## src/rtl/mult_seq_ctrl_if.sv

```systemverilog
// Handshake bundle between the multiplier sequencing controller and its
// surroundings: debounced buttons and multiplier status in, strobes and
// display/status flags out.
interface mult_seq_ctrl_if;
  logic       btn_c;
  logic       btn_l;
  logic       btn_r;
  logic       mult_done;
  logic       load;
  logic [1:0] sel;
  logic       busy;
  logic       result_valid;
  logic       timeout_err;

  // Side that drives the buttons and reports multiplier completion.
  modport master (
    output btn_c, btn_l, btn_r, mult_done,
    input  load, sel, busy, result_valid, timeout_err
  );

  // The controller itself.
  modport slave (
    input  btn_c, btn_l, btn_r, mult_done,
    output load, sel, busy, result_valid, timeout_err
  );
endinterface

```

## src/rtl/mult_seq_ctrl.sv

```systemverilog
// Sequencing controller for a multi-cycle multiplier: starts an operation on
// the centre button, waits for completion with a timeout, then lets the user
// scroll a three-digit window across the BCD product.
module mult_seq_ctrl #(
  parameter int TIMEOUT = 32
) (
  input  logic          clk,
  input  logic          rst_n,
  mult_seq_ctrl_if.slave bus
);

  localparam int CNT_W = (TIMEOUT > 1) ? $clog2(TIMEOUT) : 1;
  localparam logic [CNT_W-1:0] CNT_MAX = CNT_W'(TIMEOUT - 1);

  typedef enum logic [1:0] {
    IDLE,
    LOAD,
    WAIT,
    SHOW
  } state_e;

  state_e           state_q, state_d;
  logic [CNT_W-1:0] wait_cnt_q, wait_cnt_d;
  logic             load_q, load_d;
  logic [1:0]       sel_q, sel_d;
  logic             busy_q, busy_d;
  logic             result_valid_q, result_valid_d;
  logic             timeout_err_q, timeout_err_d;

  assign bus.load         = load_q;
  assign bus.sel          = sel_q;
  assign bus.busy         = busy_q;
  assign bus.result_valid = result_valid_q;
  assign bus.timeout_err  = timeout_err_q;

  // Next-state and next-output decode; outputs are computed for the state
  // being entered so every output comes straight from a flop.
  always_comb begin
    state_d        = state_q;
    wait_cnt_d     = wait_cnt_q;
    load_d         = 1'b0;
    sel_d          = sel_q;
    busy_d         = busy_q;
    result_valid_d = result_valid_q;
    timeout_err_d  = timeout_err_q;

    case (state_q)
      IDLE: begin
        if (bus.btn_c) begin
          state_d        = LOAD;
          load_d         = 1'b1;
          busy_d         = 1'b1;
          result_valid_d = 1'b0;
          timeout_err_d  = 1'b0;
          sel_d          = 2'd0;
        end
      end

      LOAD: begin
        state_d    = WAIT;
        busy_d     = 1'b1;
        wait_cnt_d = '0;
      end

      WAIT: begin
        busy_d = 1'b1;
        // A done seen in the very first wait cycle may be left over from the
        // previous product, so it only counts from the second cycle on.
        if (bus.mult_done && (wait_cnt_q != '0)) begin
          state_d        = SHOW;
          busy_d         = 1'b0;
          result_valid_d = 1'b1;
        end else if (wait_cnt_q == CNT_MAX) begin
          state_d       = IDLE;
          busy_d        = 1'b0;
          timeout_err_d = 1'b1;
        end else begin
          wait_cnt_d = wait_cnt_q + CNT_W'(1);
        end
      end

      SHOW: begin
        if (bus.btn_c) begin
          state_d        = LOAD;
          load_d         = 1'b1;
          busy_d         = 1'b1;
          result_valid_d = 1'b0;
          timeout_err_d  = 1'b0;
          sel_d          = 2'd0;
        end else if (bus.btn_l && !bus.btn_r && (sel_q != 2'd2)) begin
          sel_d = sel_q + 2'd1;
        end else if (bus.btn_r && !bus.btn_l && (sel_q != 2'd0)) begin
          sel_d = sel_q - 2'd1;
        end
      end

      default: begin
        state_d = IDLE;
      end
    endcase
  end

  // State and output registers, cleared immediately by reset.
  always_ff @(posedge clk or negedge rst_n) begin
    if (!rst_n) begin
      state_q        <= IDLE;
      wait_cnt_q     <= '0;
      load_q         <= 1'b0;
      sel_q          <= 2'd0;
      busy_q         <= 1'b0;
      result_valid_q <= 1'b0;
      timeout_err_q  <= 1'b0;
    end else begin
      state_q        <= state_d;
      wait_cnt_q     <= wait_cnt_d;
      load_q         <= load_d;
      sel_q          <= sel_d;
      busy_q         <= busy_d;
      result_valid_q <= result_valid_d;
      timeout_err_q  <= timeout_err_d;
    end
  end

endmodule

```

## src/flat_wrapper.sv

```systemverilog
// flat-port wrapper written by rule: the top's interface ports become plain ports
module mult_seq_ctrl_flat 
#(
  parameter int TIMEOUT = 32
)
  (clk, rst_n, bus_btn_c, bus_btn_l, bus_btn_r, bus_mult_done, bus_load, bus_sel, bus_busy, bus_result_valid, bus_timeout_err);
  mult_seq_ctrl_if bus_i ();
  input  logic clk;
  input  logic rst_n;
  input wire logic [$bits(bus_i.btn_c)-1:0] bus_btn_c;
  input wire logic [$bits(bus_i.btn_l)-1:0] bus_btn_l;
  input wire logic [$bits(bus_i.btn_r)-1:0] bus_btn_r;
  input wire logic [$bits(bus_i.mult_done)-1:0] bus_mult_done;
  output wire logic [$bits(bus_i.load)-1:0] bus_load;
  output wire logic [$bits(bus_i.sel)-1:0] bus_sel;
  output wire logic [$bits(bus_i.busy)-1:0] bus_busy;
  output wire logic [$bits(bus_i.result_valid)-1:0] bus_result_valid;
  output wire logic [$bits(bus_i.timeout_err)-1:0] bus_timeout_err;
  assign bus_i.btn_c = bus_btn_c;
  assign bus_i.btn_l = bus_btn_l;
  assign bus_i.btn_r = bus_btn_r;
  assign bus_i.mult_done = bus_mult_done;
  assign bus_load = bus_i.load;
  assign bus_sel = bus_i.sel;
  assign bus_busy = bus_i.busy;
  assign bus_result_valid = bus_i.result_valid;
  assign bus_timeout_err = bus_i.timeout_err;
  mult_seq_ctrl #(.TIMEOUT(TIMEOUT)) u_core (.clk(clk), .rst_n(rst_n), .bus(bus_i));
endmodule
```

## config.mk

```make
export PLATFORM = ihp-sg13g2
export DESIGN_NAME = mult_seq_ctrl_flat
export DESIGN_NICKNAME = d
export VERILOG_FILES = /design/src/rtl/mult_seq_ctrl_if.sv /design/src/rtl/mult_seq_ctrl.sv /design/src/flat_wrapper.sv
export SDC_FILE = /design/constraint.sdc
export NUM_CORES = 1
export LEC_CHECK = 0
export ABC_CLOCK_PERIOD_IN_PS = 800
export BUFFER_PORTS_ARGS = -buffer_cell sg13g2_buf_4
export CORE_AREA = 24 24 87 90
export DETAILED_ROUTE_END_ITERATION = 16
export DIE_AREA = 0 0 111 114
export PLACE_DENSITY = 0.65
export SETUP_SLACK_MARGIN = 0.3
export SLEW_MARGIN = 25
export SYNTH_ARGS = -nofsm -noshare
export SYNTH_HDL_FRONTEND = slang
export SYNTH_SLANG_ARGS = --single-unit
export TNS_END_PERCENT = 10
```

## constraint.sdc

```tcl
create_clock -name clk -period 0.8 [get_ports clk]
set_clock_uncertainty 0.05 [all_clocks]
set_input_delay 0 -clock clk [delete_from_list [all_inputs] [get_ports clk]]
set_output_delay 0 -clock clk [all_outputs]
set_load 0.02 [all_outputs]
```

==> flow_metrics.env <==
export IMPL_clk_latency_ns=0.18
export IMPL_path_max_fanout=4
export IMPL_grt_pass1_vias=670
export IMPL_postRouteAntennaNets=0
export IMPL_tritoncts_num_buffers=3
export IMPL_ir_drop_uv=6240
export IMPL_netlist_top_cell_by_area="dfrbpq_1"
export IMPL_tapCellCount=0
export IMPL_synth_top_area_share_pct=50.2
export IMPL_crit_cells=5
export IMPL_crit_family="simple AND/OR/NAND/NOR gates"
export IMPL_antenna_cells=0
export IMPL_clockRootBuffer="buf_2"
export IMPL_total_power_mw=2.30
export IMPL_via_per_inst=5.87
export IMPL_dp_cells=107
export IMPL_port_buffers=11
export IMPL_place_congestion=0.505
export IMPL_grt_pass1_wl_mm=3.90
export IMPL_hold_slack_ns=-0.0343
export IMPL_ys_seq_elements=13
export IMPL_most_common_layout_cells="17 x buf_1, 10 x a21oi_1, 9 x dfrbpq_2"
export IMPL_ys_types=24
export IMPL_final_cells=112
export IMPL_finalSetupViolCount=12
export IMPL_worstRegToRegCells=5
export IMPL_slew_headroom_pct=90.5
export IMPL_regToRegEndpoint="u_core.bus.timeout_err"
export IMPL_syn_inst=77
export IMPL_wl_metal4_um=62
export IMPL_utilization_pct=44.0
export IMPL_cts_tree="done"
export IMPL_drv_fanout=0
export IMPL_final_nets=119
export IMPL_cp_slowest_cell="dfrbpq_2"
export IMPL_clkTransAtPathRegs_ns=0.08
export IMPL_syn_num_nets=83
export IMPL_failed_checks="hold timing, setup timing"
export IMPL_tightest_slew_ns=0.239
export IMPL_postSynthAreaPerCell_um2=16.5
export IMPL_p_per_area_nw_per_um2=1370
export IMPL_regToRegStartpoint="u_core.wait_cnt_q[1]"
export IMPL_core_area_um2=3800
export IMPL_rsz0062_at_grt="true"
export IMPL_place_area_um2=1540
export IMPL_min_period_ns=0.897
export IMPL_criticalPathCategory="reg2reg"
export IMPL_hpwl_mm=1.90
export IMPL_num_io_pins=12
export IMPL_cp_end_kind="flip-flop"
export IMPL_clock_sinks=13
export IMPL_die_x_um=111
export IMPL_critPathBufInv=1
export IMPL_core_rowCount=16
export IMPL_design_area_um2=1670
export IMPL_final_common_cell="buf_1"
export IMPL_slowest_delay_ns=0.23
export IMPL_fmax_mhz=1110
export IMPL_setup_tns_ns=-0.832
export IMPL_maxSlewViolCount=0
export IMPL_die_area_um2=12700
export IMPL_grt_max_degree=9
export IMPL_drtIter0Drc=32
export IMPL_maxCapViolCount=0
export IMPL_vias=657
export IMPL_startpoint_type="flip-flop"
export IMPL_hold_violations=6
export IMPL_drcViolationCount=0
export IMPL_syn_to_final_growth_pct=32.0
export IMPL_cts_max_level=1
export IMPL_setup_slack_ns=-0.0975
export IMPL_p_leak_nw=140
export IMPL_drt_total_wl_mm=2.52
export IMPL_required_ns=0.80
export IMPL_gr_usage_all_layers_pct=2.84
export IMPL_post_drt_wl_per_cell_um=22.5
export IMPL_min_path_type="in2async"
export IMPL_wl_metal3_mm=1.15
export IMPL_antenna_found_initial=0
export IMPL_yosysSeqAreaShare_pct=50.2
export IMPL_critPathArrivalTime_ns=0.90
export IMPL_cts_buffer_depth=2
export IMPL_synth_area_um2=1270
export IMPL_yosysWarningCount=1
export IMPL_rrSetupSlack_ns=-0.1
export IMPL_period_share_pct=112
export IMPL_overflow=0
export IMPL_initial_core_util_pct=33.3
export IMPL_drt_metal2_wl_mm=1.31
export IMPL_first_pass_iters=4
export IMPL_status="finished, violations left"
export IMPL_ys_top_cells_by_area="dfrbpq_1 50%, a21oi_1 7.2%, o21ai_1 5.0%, buf_8 3.7%, nand2b_1 3.6%"
export IMPL_die_h_um=114
export IMPL_drive_gt1_share_pct=33.0
export IMPL_crit_chain="nand4_1 -> buf_1 -> nor3_2 -> a21oi_1 -> nor2_1"
==> kinds of logic (layout without fill, tap and decap cells) <==
| group | count (synthesis) | count (layout) | synth area share [%] |
|---|---|---|---|
| flip-flops | 13 | 13 | 50.2 |
| AND/OR/NAND/NOR | 34 | 34 | 24.6 |
| AO/OA/AOI/OAI | 22 | 22 | 17.5 |
| buffers and inverters | 6 | 41 | 5.44 |
| XOR/XNOR | 2 | 2 | 2.29 |
==> sequential cells by signal (all words and copies together) (netlist names) <==
| signal | cells |
|---|---|
| u_core.wait_cnt_q | 5 |
| u_core.bus.load | 1 |
| u_core.bus.timeout_err | 1 |
| u_core.bus.busy | 1 |
| u_core.state_q | 2 |
| u_core.bus.sel | 2 |
| u_core.bus.result_valid | 1 |
==> worst reg2reg max path, delay by kind of cell (launching register included) <==
family	cells	stage delay, ns
DFF	1	0.23
and+or+nand+nor	3	0.30
AOI/OAI and AO/OA	1	0.08
buffers and inverters	1	0.11
==> routing by layer <==
layer   global-route usage (%)  share of wire [%]  vias up
Metal1                       -                  -      350
Metal5                       0                  0        -
Metal3                    5.00                 46       13
Metal4                       0                2.5        0
Metal2                    6.56                 52      294
==> per-stage QoR <==
| stage | setup WS, ns | hold slack, ns |
|---|---|---|
| floorplan | -0.0322 | 0.0470 |
| global placement | -0.0622 | 0.158 |
| detailed placement | -0.0817 | 0.157 |
| CTS | -0.102 | -0.0374 |
| global route | -0.199 | -0.0430 |
| finish | -0.0975 | -0.0343 |
==> Yosys cell counts <==
library cell and n:
or2_1 1, nor4_1 1, nand3_1 1, dfrbpq_1 13, nor2b_1 3, nand2_1 5, and2_1 1, o21ai_1 7
nand2b_1 5, inv_1 4, xor2_1 1, nor2_1 6, a21o_1 3, nand3b_1 1, nand2b_2 1, nor2_2 1
a221oi_1 2, nor3_1 5, or4_1 1, and3_2 1, nand4_1 1, buf_8 2, a21oi_1 10, xnor2_1 1
==> area by class of cell <==
cell class,count,area [um2]
inverter,4,23.6
sequential,13,653
fill,248,2130
multi-input combinational,58,591
clock inverter,1,5.44
clock buffer,3,27.2
timing repair buffer,33,374
==> power by group <==
part	total, mW	switching [mW]	internal (mW)
clock	0.217	0.137	0.0794
sequential	1.22	0.0944	1.12
combinational	0.868	0.446	0.422
total	2.30	0.678	1.62
==> worst max-delay path by stage <==
stage / end / startpoint / slack, ns
CTS: u_core.wait_cnt_q[0] / u_core.wait_cnt_q[4] / -0.10
floorplan: u_core.bus.sel[0] / u_core.bus.sel[1] / -0.03
global route: u_core.bus.timeout_err / u_core.wait_cnt_q[1] / -0.20
finish: u_core.bus.timeout_err / u_core.wait_cnt_q[1] / -0.1
detailed placement: u_core.bus.sel[0] / u_core.bus.sel[1] / -0.08
global placement: u_core.bus.busy / u_core.state_q[1] / -0.06
==> timing repair <==
item | CTS | global route
pin swaps | 3 | 4
endpoints found under the hold margin | 7 | 5
setup endpoints to repair | 19 | 19
setup buffers | 0 | 1
resized for setup | 13 | 10
Power figures use the tool's default switching activity.
